### src/rtl/multi_add_seq_if.sv
// Beat-stream bus for multi_add_seq: input operand beats upstream, result words downstream.
// Upstream source and downstream sink use modport master; multi_add_seq uses modport slave.
interface multi_add_seq_if #(
  parameter int LEN = 16
);
  logic           in_valid;
  logic           in_ready;
  logic [LEN-1:0] a;
  logic [LEN-1:0] b;
  logic           first;
  logic           last;
  logic           sub;
  logic           out_valid;
  logic           out_ready;
  logic [LEN-1:0] y;
  logic           out_last;
  logic           oc;
  logic           ovf;
  logic [7:0]     wcnt;

  modport master (
    output in_valid, a, b, first, last, sub, out_ready,
    input  in_ready, out_valid, y, out_last, oc, ovf, wcnt
  );

  modport slave (
    input  in_valid, a, b, first, last, sub, out_ready,
    output in_ready, out_valid, y, out_last, oc, ovf, wcnt
  );
endinterface

### src/rtl/multi_add_seq.sv
// Word-serial multi-precision add/subtract, LSW first, one-stage output register.
// Define MULTI_ADD_SEQ_OVF_EN to build signed-overflow detection; otherwise ovf is tied to 0.
module multi_add_seq #(
  parameter int LEN = 16
) (
  input  logic              clk,
  input  logic              rst,
  multi_add_seq_if.slave    bus
);

  typedef enum logic {IDLE, CHAIN} state_t;

  state_t         state_reg, state_next;
  logic           carry_reg;
  logic           sub_reg;
  logic           out_valid_reg;
  logic           out_last_reg;
  logic [LEN-1:0] y_reg;
  logic [7:0]     wcnt_reg;

  logic           accept;
  logic           start;
  logic           sub_eff;
  logic           cin;
  logic [LEN-1:0] b_eff;
  logic [LEN:0]   sum;

  assign bus.in_ready = !out_valid_reg | bus.out_ready;
  assign accept       = bus.in_valid & bus.in_ready;

  always_ff @(posedge clk or posedge rst) begin
    if (rst) begin
      state_reg <= IDLE;
    end else begin
      state_reg <= state_next;
    end
  end

  // A beat opens a new operation when flagged FIRST or when nothing is open.
  always_comb begin
    state_next = state_reg;
    start      = bus.first | (state_reg == IDLE);
    sub_eff    = start ? bus.sub : sub_reg;
    cin        = start ? bus.sub : carry_reg;
    b_eff      = sub_eff ? ~bus.b : bus.b;
    sum        = {1'b0, bus.a} + {1'b0, b_eff} + {{LEN{1'b0}}, cin};
    if (accept) begin
      state_next = bus.last ? IDLE : CHAIN;
    end
  end

  always_ff @(posedge clk or posedge rst) begin
    if (rst) begin
      carry_reg     <= 1'b0;
      sub_reg       <= 1'b0;
      out_valid_reg <= 1'b0;
      out_last_reg  <= 1'b0;
      y_reg         <= '0;
      wcnt_reg      <= 8'd0;
    end else if (accept) begin
      carry_reg     <= sum[LEN];
      out_valid_reg <= 1'b1;
      out_last_reg  <= bus.last;
      y_reg         <= sum[LEN-1:0];
      if (start) begin
        sub_reg  <= bus.sub;
        wcnt_reg <= 8'd1;
      end else if (wcnt_reg != 8'd255) begin
        wcnt_reg <= wcnt_reg + 8'd1;
      end
    end else if (bus.out_ready) begin
      out_valid_reg <= 1'b0;
    end
  end

`ifdef MULTI_ADD_SEQ_OVF_EN
  logic ovf_reg;
  logic msb_cin;

  // Overflow = carry into MSB differs from carry out of MSB.
  assign msb_cin = bus.a[LEN-1] ^ b_eff[LEN-1] ^ sum[LEN-1];

  always_ff @(posedge clk or posedge rst) begin
    if (rst) begin
      ovf_reg <= 1'b0;
    end else if (accept) begin
      ovf_reg <= msb_cin ^ sum[LEN];
    end
  end

  assign bus.ovf = out_valid_reg & out_last_reg & ovf_reg;
`else
  assign bus.ovf = 1'b0;
`endif

  assign bus.out_valid = out_valid_reg;
  assign bus.out_last  = out_last_reg;
  assign bus.y         = y_reg;
  assign bus.oc        = out_valid_reg & out_last_reg & carry_reg;
  assign bus.wcnt      = wcnt_reg;

endmodule
### src/flat_wrapper.sv
// flat-port wrapper written by rule: the top's interface ports become plain ports
module multi_add_seq_flat 
#(
  parameter int LEN = 16
)
  (clk, rst, bus_in_valid, bus_a, bus_b, bus_first, bus_last, bus_sub, bus_out_ready, bus_in_ready, bus_out_valid, bus_y, bus_out_last, bus_oc, bus_ovf, bus_wcnt);
  multi_add_seq_if #(.LEN(LEN)) bus_i ();
  input  logic clk;
  input  logic rst;
  input wire logic [$bits(bus_i.in_valid)-1:0] bus_in_valid;
  input wire logic [$bits(bus_i.a)-1:0] bus_a;
  input wire logic [$bits(bus_i.b)-1:0] bus_b;
  input wire logic [$bits(bus_i.first)-1:0] bus_first;
  input wire logic [$bits(bus_i.last)-1:0] bus_last;
  input wire logic [$bits(bus_i.sub)-1:0] bus_sub;
  input wire logic [$bits(bus_i.out_ready)-1:0] bus_out_ready;
  output wire logic [$bits(bus_i.in_ready)-1:0] bus_in_ready;
  output wire logic [$bits(bus_i.out_valid)-1:0] bus_out_valid;
  output wire logic [$bits(bus_i.y)-1:0] bus_y;
  output wire logic [$bits(bus_i.out_last)-1:0] bus_out_last;
  output wire logic [$bits(bus_i.oc)-1:0] bus_oc;
  output wire logic [$bits(bus_i.ovf)-1:0] bus_ovf;
  output wire logic [$bits(bus_i.wcnt)-1:0] bus_wcnt;
  assign bus_i.in_valid = bus_in_valid;
  assign bus_i.a = bus_a;
  assign bus_i.b = bus_b;
  assign bus_i.first = bus_first;
  assign bus_i.last = bus_last;
  assign bus_i.sub = bus_sub;
  assign bus_i.out_ready = bus_out_ready;
  assign bus_in_ready = bus_i.in_ready;
  assign bus_out_valid = bus_i.out_valid;
  assign bus_y = bus_i.y;
  assign bus_out_last = bus_i.out_last;
  assign bus_oc = bus_i.oc;
  assign bus_ovf = bus_i.ovf;
  assign bus_wcnt = bus_i.wcnt;
  multi_add_seq #(.LEN(LEN)) u_core (.clk(clk), .rst(rst), .bus(bus_i));
endmodule
### config.mk
export PLATFORM = ihp-sg13g2
export DESIGN_NAME = multi_add_seq_flat
export DESIGN_NICKNAME = d
export VERILOG_FILES = /design/src/rtl/multi_add_seq_if.sv /design/src/rtl/multi_add_seq.sv /design/src/flat_wrapper.sv
export SDC_FILE = /design/constraint.sdc
export NUM_CORES = 1
export LEC_CHECK = 0
export ABC_CLOCK_PERIOD_IN_PS = 2300
export BUFFER_PORTS_ARGS = -buffer_cell sg13g2_buf_2
export CAP_MARGIN = 30
export CORE_MARGIN = 24
export CORE_UTILIZATION = 25
export DETAILED_ROUTE_END_ITERATION = 6
export PLACE_DENSITY = 0.54
export REMOVE_ABC_BUFFERS = 1
export SLEW_MARGIN = 5
export SYNTH_ARGS = -nofsm -noshare
export SYNTH_HDL_FRONTEND = slang
export SYNTH_SLANG_ARGS = --single-unit
export TNS_END_PERCENT = 10
### constraint.sdc
create_clock -name clk -period 2.3 [get_ports clk]
set_clock_uncertainty 0.05 [all_clocks]
set_input_delay 0.345 -clock clk [delete_from_list [all_inputs] [get_ports clk]]
set_output_delay 0.345 -clock clk [all_outputs]
set_load 0.03 [all_outputs]
After elaboration in Yosys (flattened, before gate mapping). Index checks and enable logic that the tools add are counted.

Reductions and logical operators: 4. $add $sub $neg: 3. Equal/unequal tests: 1. Multiplexer cells: 8. Bitwise gates (word level): 7.

Operators by type and width (number): $add A16 B16 Y17 (1); $add A17 B1 Y17 (1); $mux W16 (1); $mux W8 (2); $not A16 Y16 (1); $add A8 B1 Y8 const B (1); $ne A8 B8 Y1 const B (1); $mux W1 (5); $reduce_bool A2 Y1 (2); $and A1 B1 Y1 (3); $or A1 B1 Y1 (2); $reduce_and A2 Y1 (1); $logic_not A1 Y1 (1); $not A1 Y1 (1).

Output and inout port bits: 29. Word-level logic and storage cells: 30. Register bits: 29. Bits of input ports: 39.

Longest topological paths before layout. Gate-level depths: netlist (run 1).

Depth after elaboration: 6. Mapped depth: 16. Gate-level depth less buffers: 12.

Worst setup path before layout (run 1). No wires, ideal clock.

Path type: input port to flip-flop. Start: input port bus_first. End: register u_core.carry_reg. Slack: 0.045 ns. Buffers on the path: 3. Arrival time: 2.074 ns. Data required time: 2.119 ns. Stages: 15. Cells stage by stage: nand2b_2 buf_8 mux2_2 buf_8 nand2b_1 a221oi_1 a221oi_1 buf_4 a21o_1 a22oi_1 o21ai_1 o21ai_1 nand4_1 a221oi_1 a22oi_1.

Word-level cells in the longest chain between the ends: 5.

RTL lines: from (decl) (RTL line flat_wrapper.sv:13) `input wire logic [$bits(bus_i.first)-1:0] bus_first;`; $or A1 B1 Y1 (*) (RTL line multi_add_seq.sv:42) `start = bus.first | (state_reg == IDLE);`; $mux W1; $mux W16 (RTL line multi_add_seq.sv:45) `b_eff = sub_eff ? ~bus.b : bus.b;`; $add A16 B16 Y17 (RTL line multi_add_seq.sv:46) `sum = {1'b0, bus.a} + {1'b0, b_eff} + {{LEN{1'b0}}, cin};`; $add A17 B1 Y17 (*) (RTL line multi_add_seq.sv:46); to (signal assigned) (RTL line multi_add_seq.sv:61) `carry_reg <= sum[LEN];`; to (decl) (RTL line multi_add_seq.sv:14) `logic carry_reg;`.

Every way passes the cells marked *; elsewhere a longest branch is shown, timed or not. A chain may end at the register's enable or synchronous reset.

Final worst setup path (run 1).
Start: input port bus_first. End: register u_core.y_reg[15] (netlist: u_core.bus.y[15]).

Word-level cells in the longest chain between the ends: 5.

RTL lines: $or A1 B1 Y1 (*) (RTL line multi_add_seq.sv:42); $mux W1; $mux W16 (RTL line multi_add_seq.sv:45); $add A16 B16 Y17 (RTL line multi_add_seq.sv:46); $add A17 B1 Y17 (*) (RTL line multi_add_seq.sv:46); to (signal assigned) (RTL line multi_add_seq.sv:64) `y_reg <= sum[LEN-1:0];`; to (decl) (RTL line multi_add_seq.sv:18) `logic [LEN-1:0] y_reg;`.

Marked as above.

==> results of run 1 <==
==> final cells by class <==
class	count	area (um2)	area share, %
flip-flops and latches	29	1420	22.5
clock inverters	3	16.3	0.258
multi-input cells	301	3270	51.6
clock buffers	9	212	3.35
tie cells	1	7.26	0.115
inverters	27	149	2.35
repair buffers	141	1260	19.9
==> layer usage <==
metal,up-vias,track usage (%),wire length (um)
Metal1,1578,-,-
Metal2,1282,10.9,6650
Metal3,51,6.59,5240
Metal4,0,0,205
Metal5,-,0,0
==> worst paths after layout <==
kind	from	endpoint	slack (ns)	cells past startpoint
hold reg to reg	u_core.bus.y[0]$_DFFE_PP0P_	u_core.bus.y[0]$_DFFE_PP0P_	0.23	2
min in group asynchronous	rst	u_core.bus.y[2]$_DFFE_PP0P_	0.42	2
max in group asynchronous	rst	u_core.bus.wcnt[0]$_DFFE_PP0P_	1.22	4
setup reg to reg	u_core.sub_reg$_DFFE_PP0P_	u_core.bus.y[15]$_DFFE_PP0P_	0.07	14
hold / removal	u_core.bus.y[0]$_DFFE_PP0P_	u_core.bus.y[0]$_DFFE_PP0P_	0.23	2
setup / recovery	bus_first	u_core.bus.y[15]$_DFFE_PP0P_	0.02	15
==> power groups by stage <==
stage          clock network, mW  logic (mW)  registers (mW)
2_1_floorplan                  0       0.385            1.00
3_3_place_gp                   0       0.771           0.905
3_5_place_dp                   0       0.782           0.908
4_1_cts                    0.456       0.789           0.904
5_1_grt                    0.477       0.900           0.915
6_report                   0.444       0.817           0.901
==> worst max-delay path: stages <==
cell and delay, ns:
buf_16 0.06, nand2b_2 0.14, mux2_2 0.23, mux2_2 0.16, a221oi_1 0.16, buf_2 0.13
or3_1 0.08, a22oi_1 0.05, a221oi_1 0.11, buf_2 0.16, o21ai_1 0.15, nor3_1 0.13
o21ai_1 0.10, a221oi_1 0.17, or3_1 0.10
==> cells in the mapped netlist (2+ instances only) <==
library cell and instances:
buf_8 11, a221oi_1 12, nor4_1 2, nor4_2 2
nor2b_1 6, nand4_1 7, or3_1 2, a22oi_1 9
inv_1 26, nor2_1 34, nand2_1 34, mux2_1 6
buf_2 2, a21oi_2 2, dfrbpq_1 29, mux2_2 6
nand3_1 4, and3_1 2, xor2_1 5, nor3_1 12
nand2b_1 8, a21oi_1 30, and2_1 9, xnor2_1 48
buf_1 18, or2_1 6, o21ai_1 42, a21o_1 8
==> through the flow <==
step	power [mW]	setup slack, ns	hold slack [ns]	setup TNS (ns)
after floorplan	1.39	-0.142	0.250	-0.381
after global placement	1.68	-0.195	0.220	-0.554
after detailed placement	1.69	-0.221	0.225	-0.730
after CTS	2.15	0.00167	0.233	0
after global routing	2.29	-0.114	0.245	-0.439
final	2.16	0.0182	0.230	0
==> kinds of logic after synthesis <==
| kind of cell | after synthesis | synth area share, % |
|---|---|---|
| DFF | 29 | 27.0 |
| AOI/OAI and AO/OA | 103 | 20.1 |
| other | 1 | 0.138 |
| xor gates and xnor gates | 53 | 14.6 |
| buffers and inverters | 60 | 11.7 |
| and+or+nand+nor | 133 | 22.1 |
| muxes | 12 | 4.35 |
==> timing repair <==
action,4_1_cts,5_1_grt
hold buffers,0,0
pin swaps,2,19
setup buffers,3,10
setup endpoints to repair,1,7
endpoints found under the hold margin,0,0
resized for setup,1,20
gates cloned,0,0
==> flow_summary.yaml, run 1 <==
run_status:
  status: "complete, no violations"
cts:
  clock_latency_ns: 0.17
  cts_tree: "done"
  cts-root-buf: "buf_8"
  clkTransAtPathRegs_ns: 0.02
  cts_buffer_depth: 2
  htreeDepth: 3
  cts_made_buffers: 9
  cts_sinks: 29
yosys:
  synthTopCellsByArea: "dfrbpq_1 27%, xnor2_1 13%, o21ai_1 7.2%"
  syn_avg_cell_area_um2: 13.4
  syn-instance-count: 391
  synth.top_cell.area_share_pct: 27.0
  synth_cell_type_count: 37
  synth-seq-cells: 29
  netlist_area_mm2: 0.00526
  ys.flop_type: "dfrbpq_1"
  yosysWarnings: 1
  synth_seq_area_share_pct: 27.0
  synth_top_area_cell: "dfrbpq_1"
global_routing:
  grt_pass1_vias: 2845
  antenna_found_initial: 0
  overflow: 0
  gr-usage-all-layers_pct: 4.26
  grt_pass1_wl_mm: 18.1
  grt_start_max_net_pins: 9
timing:
  finalSetupViolCount: 0
  hold_violations: 0
  post-route-period-util_pct: 99.2
  slew_viol_final: 0
  drv_fanout: 0
  worst_pin_slew_ns: 0.319
  period_minus_slack_ns: 2.28
  fmax_mhz: 438
  rsz0062_at_grt: "yes"
  relSlewSlack_pct: 87.3
detailed_routing:
  drtIter0Drc: 166
  dr.pass1.iters: 4
  drtAntennaViolNets: 0
  wl_per_cell_um: 23.7
  drc: 0
  via_per_inst: 5.70
  vias: 2911
  route.final.wire_length_mm: 12.1
critical_path:
  critPathKind: "primary input to register"
  endpoint_kind: "register"
  required_ns: 2.30
  start_kind: "primary input"
  arrival_ns: 2.28
  crit_path_max_fanout: 6
floorplanning:
  fp-row-count: 37
  pin_count: 68
  core_mm2: 0.0203
  die_area_mm2: 0.0373
  taps: 0
  die_y_um: 193
  start_util_pct: 25.9
  die_w_um: 193
pwr:
  pwr-share-seq_pct: 41.7
  p_comb_share_pct: 37.8
  p_int_mw: 1.49
  cellLeakagePower_nw: 894
  ir_drop_v: 0.0140
  p_per_area_mw_per_mm2: 341
  clockPowerShare_pct: 20.5
  swShare_pct: 30.9
  switchingPower_mw: 0.669
cells_and_area:
  largest_reg_flops: 16
  nets: 549
  final_util_pct: 31.3
  instances_no_fill: 511
  fillCellCount: 1427
  drive_above_1_share_pct: 22.1
  areaGrowthSynthToFinish_pct: 20.5
  layout_common_cells: "74 x buf_2, 62 x buf_1, 48 x xnor2_1"
  final_common_cell: "buf_2"
  num_antenna_cells: 0
  finish.instance_area_mm2: 0.00634
run:
  cap_violations: 0
placed_design:
  dpl_cell_area_mm2: 0.00585
  port_buffers: 66
  dp.cells: 486
  dpl.hpwl_mm: 9.98
  gp_congestion: 0.491
worst_hold_path:
  hp-class: "register to register"
(Power assumes the default switching activity.)
==> run 2, diff against run 1 <==
--- a/config.mk
+++ b/config.mk
@@ -11,7 +11,6 @@
 export CORE_MARGIN = 24
 export CORE_UTILIZATION = 25
 export DETAILED_ROUTE_END_ITERATION = 6
-export PLACE_DENSITY = 0.54
 export REMOVE_ABC_BUFFERS = 1
 export SLEW_MARGIN = 5
 export SYNTH_ARGS = -nofsm -noshare
==> run 2 against run 1 <==
Effect of this change: the run now ends with setup timing unresolved; count of clock-buffer cells in the layout unchanged; clock power down 0.9%; cell count down 1.4%; power down 0.74%; setup slack worse by 0.061 ns; die area unchanged; via count up 0.69%; core utilization down 0.72 points; critical path type unchanged.
==> flow_summary.yaml, run 2 (synthesized netlist as in run 1, its figures left out) <==
run_status:
  status: "finished with violations"
  violations: "setup timing"
critical_path:
  required_ns: 2.29
  ff2ff_setup_slack_ns: 0.02
  endpoint_kind: "register"
  reg2reg_from: "u_core.sub_reg$_DFFE_PP0P_"
  cp_num_buf_inv: 6
  cpMaxStageDelayCell: "mux2_2"
  start_kind: "primary input"
  critPathKind: "primary input to register"
  r2r.worst_path.cells: 17
  r2r-end: "u_core.bus.y[14]$_DFFE_PP0P_"
  crit_path_max_fanout: 7
  crit_chain: "buf_8 > nand2b_2 > mux2_2 > buf_1 > xnor2_1 > buf_1 > nor2_1 > a221oi_1 > buf_2 > a21o_1 > a22oi_1 > o21ai_1 > buf_2 > o21ai_1 > nand4_1 > buf_2 > xnor2_1 > o21ai_1"
  slowest_delay_ns: 0.21
  crit_family: "buffers and inverters"
  arrival_ns: 2.33
timing:
  finalSetupViolCount: 2
  post-route-period-util_pct: 102
  worst_pin_slew_ns: 0.334
  fin_ws_ns: -0.0428
  drv_fanout: 0
  relSlewSlack_pct: 86.7
  slew_viol_final: 0
  fmax_mhz: 427
  hold_violations: 0
  rsz0062_at_grt: "yes"
  hold_slack_ns: 0.228
  period_minus_slack_ns: 2.34
cells_and_area:
  num_antenna_cells: 0
  finish.instance_area_mm2: 0.00619
  largest_reg_flops: 16
  drive_above_1_share_pct: 21.0
  areaGrowthSynthToFinish_pct: 17.7
  layout_common_cells: "74 x buf_2, 57 x buf_1, 48 x xnor2_1"
  nets: 542
  final_common_cell: "buf_2"
detailed_routing:
  wl_per_cell_um: 24.4
  drtAntennaViolNets: 0
  vias: 2931
  via_per_inst: 5.82
  dr.pass1.iters: 4
  drc: 0
  route.final.wire_length_mm: 12.3
  drtIter0Drc: 126
worst_hold_path:
  hp-class: "register to register"
  hold_end: "u_core.bus.y[11]$_DFFE_PP0P_"
  hp-start: "u_core.bus.y[11]$_DFFE_PP0P_"
  worstHoldPathCells: 2
global_routing:
  antenna_found_initial: 0
  grt_pass1_vias: 2878
  grt_pass1_wl_mm: 18.7
  grt_start_max_net_pins: 9
  gr-usage-all-layers_pct: 4.40
  overflow: 0
run:
  cap_violations: 0
floorplanning:
  core_mm2: 0.0203
  pin_count: 68
  die_y_um: 193
  die_w_um: 193
  fp-row-count: 37
  start_util_pct: 25.9
  taps: 0
  die_area_mm2: 0.0373
placed_design:
  dpl.hpwl_mm: 10.2
  gp_congestion: 0.487
  dpl_cell_area_mm2: 0.00580
  port_buffers: 66
pwr:
  cellLeakagePower_nw: 904
  ir_drop_v: 0.00364
  p_per_area_mw_per_mm2: 347
cts:
  cts_sinks: 29
  clkTransAtPathRegs_ns: 0.02
  cts-root-buf: "buf_8"
  cts_buffer_depth: 2
  cts_made_buffers: 9
  clock_latency_ns: 0.17
  htreeDepth: 3
  cts_tree: "done"
run 2: cell types whose count changed in the layout (fill, tap and decap cells not counted):
cell     previous run  this run
a21oi_1            28        30
a21oi_2             4         2
buf_1              62        57
buf_16              1         0
buf_8              13        12
nor3_1             10        11
nor3_2              3         2
nor4_1              0         2
nor4_2              4         2
run 2: repair_timing:
item / in CTS / in global routing
setup buffers: 13 / 4
endpoints found under the setup margin: 2 / 8
pin swaps: 6 / 6
hold buffers: 0 / 0
endpoints found under the hold margin: 0 / 0
gates cloned: 0 / 0
gates resized for setup: 2 / 7
run 2: tightest hold or removal path, delay by kind of cell, from the launching register on:
kind,cells,cell delay [ns]
flops,1,0.17
compound gates,1,0.04
simple gates,1,0.03
run 2: power by group:
group	internal, mW	total, mW	switching [mW]
Clock	0.290	0.440	0.149
Combinational	0.340	0.805	0.464
Sequential	0.847	0.902	0.0550
run 2: worst max path at each step:
stage / from / end / slack (ns) / cells after the start
after floorplan: bus_first / u_core.bus.y[15]$_DFFE_PP0P_ / -0.14 / 12
after global placement: bus_first / u_core.bus.y[14]$_DFFE_PP0P_ / -0.18 / 16
after detailed placement: bus_first / u_core.bus.y[14]$_DFFE_PP0P_ / -0.21 / 16
after CTS: bus_first / u_core.bus.y[14]$_DFFE_PP0P_ / 0.002 / 17
after global routing: bus_first / u_core.bus.y[14]$_DFFE_PP0P_ / -0.18 / 18
final: bus_first / u_core.bus.y[14]$_DFFE_PP0P_ / -0.04 / 18
run 2: layout make-up:
type / instances / area, um2
clock buffer: 9 / 212
sequential: 29 / 1420
multi-input combinational: 301 / 3230
inverter: 27 / 149
fill: 1409 / 14100
clock inverter: 3 / 16.3
timing repair buffer: 134 / 1160
tie: 1 / 7.26
run 2: per-stage QoR:
| step | cells | total power, mW | util, % | setup WS (ns) | setup TNS (ns) |
|---|---|---|---|---|---|
| 2_1_floorplan | 358 | 1.39 | - | -0.142 | -0.381 |
| 3_3_place_gp | 477 | 1.67 | 28.6 | -0.184 | -0.398 |
| 3_5_place_dp | 477 | 1.69 | 28.6 | -0.209 | -0.860 |
| 4_1_cts | 501 | 2.16 | 30.3 | 0.00179 | 0 |
| 5_1_grt | 504 | 2.27 | 30.5 | -0.185 | -0.816 |
| 6_report | 504 | 2.15 | 30.5 | -0.0428 | -0.0547 |
run 2: per-layer routing:
layer	track usage, %	routed length [um]
Metal2	11.5	7020
Metal3	6.61	5090
Metal4	0	185
Metal5	0	3
==> run 3, diff against run 2 <==
--- a/config.mk
+++ b/config.mk
@@ -12,6 +12,7 @@
 export CORE_UTILIZATION = 25
 export DETAILED_ROUTE_END_ITERATION = 6
 export REMOVE_ABC_BUFFERS = 1
+export SKIP_CTS_REPAIR_TIMING = 1
 export SLEW_MARGIN = 5
 export SYNTH_ARGS = -nofsm -noshare
 export SYNTH_HDL_FRONTEND = slang
==> run 3 against run 2 <==
Effect of this change: the run still ends with setup timing unresolved; setup slack worse by 0.013 ns; combinational power down 1%; routed wire length down 1.1%; count of clock-buffer cells in the layout unchanged; non-clock buffer count down 6; power down 0.43%; critical path depth down 1; flip-flop and latch count unchanged; design area down 0.73%; die area unchanged; sequential power about the same; cell count down 1.2%; largest power group unchanged.
==> flow_summary.yaml, run 3 (synthesized netlist as in run 1, its figures left out) <==
timing:
  period_minus_slack_ns: 2.36
  worst_pin_slew_ns: 0.334
  finalSetupViolCount: 2
  fmax_mhz: 424
  drv_fanout: 0
  relSlewSlack_pct: 86.7
  slew_viol_final: 0
  rsz0062_at_grt: "yes"
  hold_violations: 0
  hold_slack_ns: 0.228
  fin_ws_ns: -0.0558
  post-route-period-util_pct: 102
cts:
  cts-root-buf: "buf_8"
  cts_buffer_depth: 2
  cts_tree: "done"
  cts_made_buffers: 9
  cts_sinks: 29
  clkTransAtPathRegs_ns: 0.02
  clock_latency_ns: 0.17
  htreeDepth: 3
cells_and_area:
  seq_area_mm2: 0.00142
  areaGrowthSynthToFinish_pct: 16.9
  final_common_cell: "buf_2"
  num_antenna_cells: 0
  multi_input_area_mm2: 0.00323
  layout_common_cells: "73 x buf_2, 52 x buf_1, 48 x xnor2_1"
  finish.instance_area_mm2: 0.00615
  fillCellCount: 1408
  drive_above_1_share_pct: 21.1
  nets: 536
  largest_reg_flops: 16
critical_path:
  start_kind: "primary input"
  arrival_ns: 2.34
  critPathKind: "primary input to register"
  required_ns: 2.29
  r2r.worst_path.cells: 16
  endpoint_kind: "register"
  crit_path_max_fanout: 7
pwr:
  cellLeakagePower_nw: 907
  ir_drop_v: 0.00328
  p_per_area_mw_per_mm2: 348
detailed_routing:
  drc: 0
  drtAntennaViolNets: 0
  wl_metal2_mm: 6.78
  wl_metal3_mm: 5.06
  metal4_length_um: 319
  dr.pass1.iters: 4
  drtIter0Drc: 131
  via_per_inst: 5.81
  vias: 2892
  route.final.wire_length_mm: 12.2
  wl_per_cell_um: 24.4
run_status:
  violations: "setup timing"
  status: "finished with violations"
floorplanning:
  die_w_um: 193
  taps: 0
  fp-row-count: 37
  core_mm2: 0.0203
  die_area_mm2: 0.0373
  pin_count: 68
  die_y_um: 193
  start_util_pct: 25.9
global_routing:
  grt_pass1_vias: 2824
  grt_pass1_wl_mm: 18.4
  antenna_found_initial: 0
  gr-usage-all-layers_pct: 4.35
  overflow: 0
  grt_start_max_net_pins: 9
run:
  cap_violations: 0
placed_design:
  gp_congestion: 0.487
  dpl_cell_area_mm2: 0.00580
  dpl.hpwl_mm: 10.2
  port_buffers: 66
worst_hold_path:
  worstHoldPathCells: 2
  hp-class: "register to register"
[run 3: cell types whose count changed in the layout (fill, tap and decap cells not counted)]
| cell | before | now |
|---|---|---|
| buf_2 | 74 | 73 |
| buf_1 | 57 | 52 |
[run 3: final timing paths]
kind / from / slack (ns) / end
worst max-delay path: bus_first / -0.06 / u_core.bus.y[14]$_DFFE_PP0P_
worst min-delay path: u_core.bus.y[11]$_DFFE_PP0P_ / 0.23 / u_core.bus.y[11]$_DFFE_PP0P_
worst max register to register: u_core.state_reg$_DFFE_PP0P_ / 0.01 / u_core.bus.y[14]$_DFFE_PP0P_
worst min register to register: u_core.bus.y[11]$_DFFE_PP0P_ / 0.23 / u_core.bus.y[11]$_DFFE_PP0P_
max in group asynchronous: rst / 1.27 / u_core.sub_reg$_DFFE_PP0P_
min in group asynchronous: rst / 0.50 / u_core.bus.wcnt[5]$_DFFE_PP0P_
[run 3: metrics by stage]
step	worst slack (ns)	std cells	power [mW]	util, %	TNS, ns
5_1_grt	-0.214	498	2.26	30.3	-0.986
3_3_place_gp	-0.184	477	1.67	28.6	-0.398
6_report	-0.0558	498	2.14	30.3	-0.0807
3_5_place_dp	-0.209	477	1.69	28.6	-0.860
2_1_floorplan	-0.142	358	1.39	-	-0.381
4_1_cts	-0.0331	489	2.14	29.7	-0.0624
[run 3: per-layer routing]
layer / global-route usage, % / share of wire [%]
Metal3: 6.58 / 42
Metal2: 11.3 / 56
Metal4: 0 / 2.6
Metal5: 0 / 0
[run 3: critical path, stage by stage]
cell	delay [ns]
buf_8	0.06
nand2b_2	0.12
mux2_2	0.21
buf_1	0.09
nand2b_1	0.07
buf_1	0.08
a22oi_1	0.10
a221oi_1	0.09
buf_2	0.10
a21o_1	0.12
a22oi_1	0.15
o21ai_1	0.17
o21ai_1	0.13
nand4_1	0.20
buf_2	0.13
xnor2_1	0.09
o21ai_1	0.08
[run 3: power by group]
group / switching, mW / internal, mW / total (mW)
combinational: 0.461 / 0.335 / 0.796
clock: 0.149 / 0.290 / 0.440
sequential: 0.0548 / 0.847 / 0.902
[run 3: final cells by class]
| cell class | count | area share, % |
|---|---|---|
| inverter | 27 | 2.42 |
| tie | 1 | 0.118 |
| multi-input combinational | 301 | 52.5 |
| clock inverter | 3 | 0.266 |
| timing repair buffer | 128 | 18.1 |
| clock buffer | 9 | 3.45 |
| sequential | 29 | 23.1 |
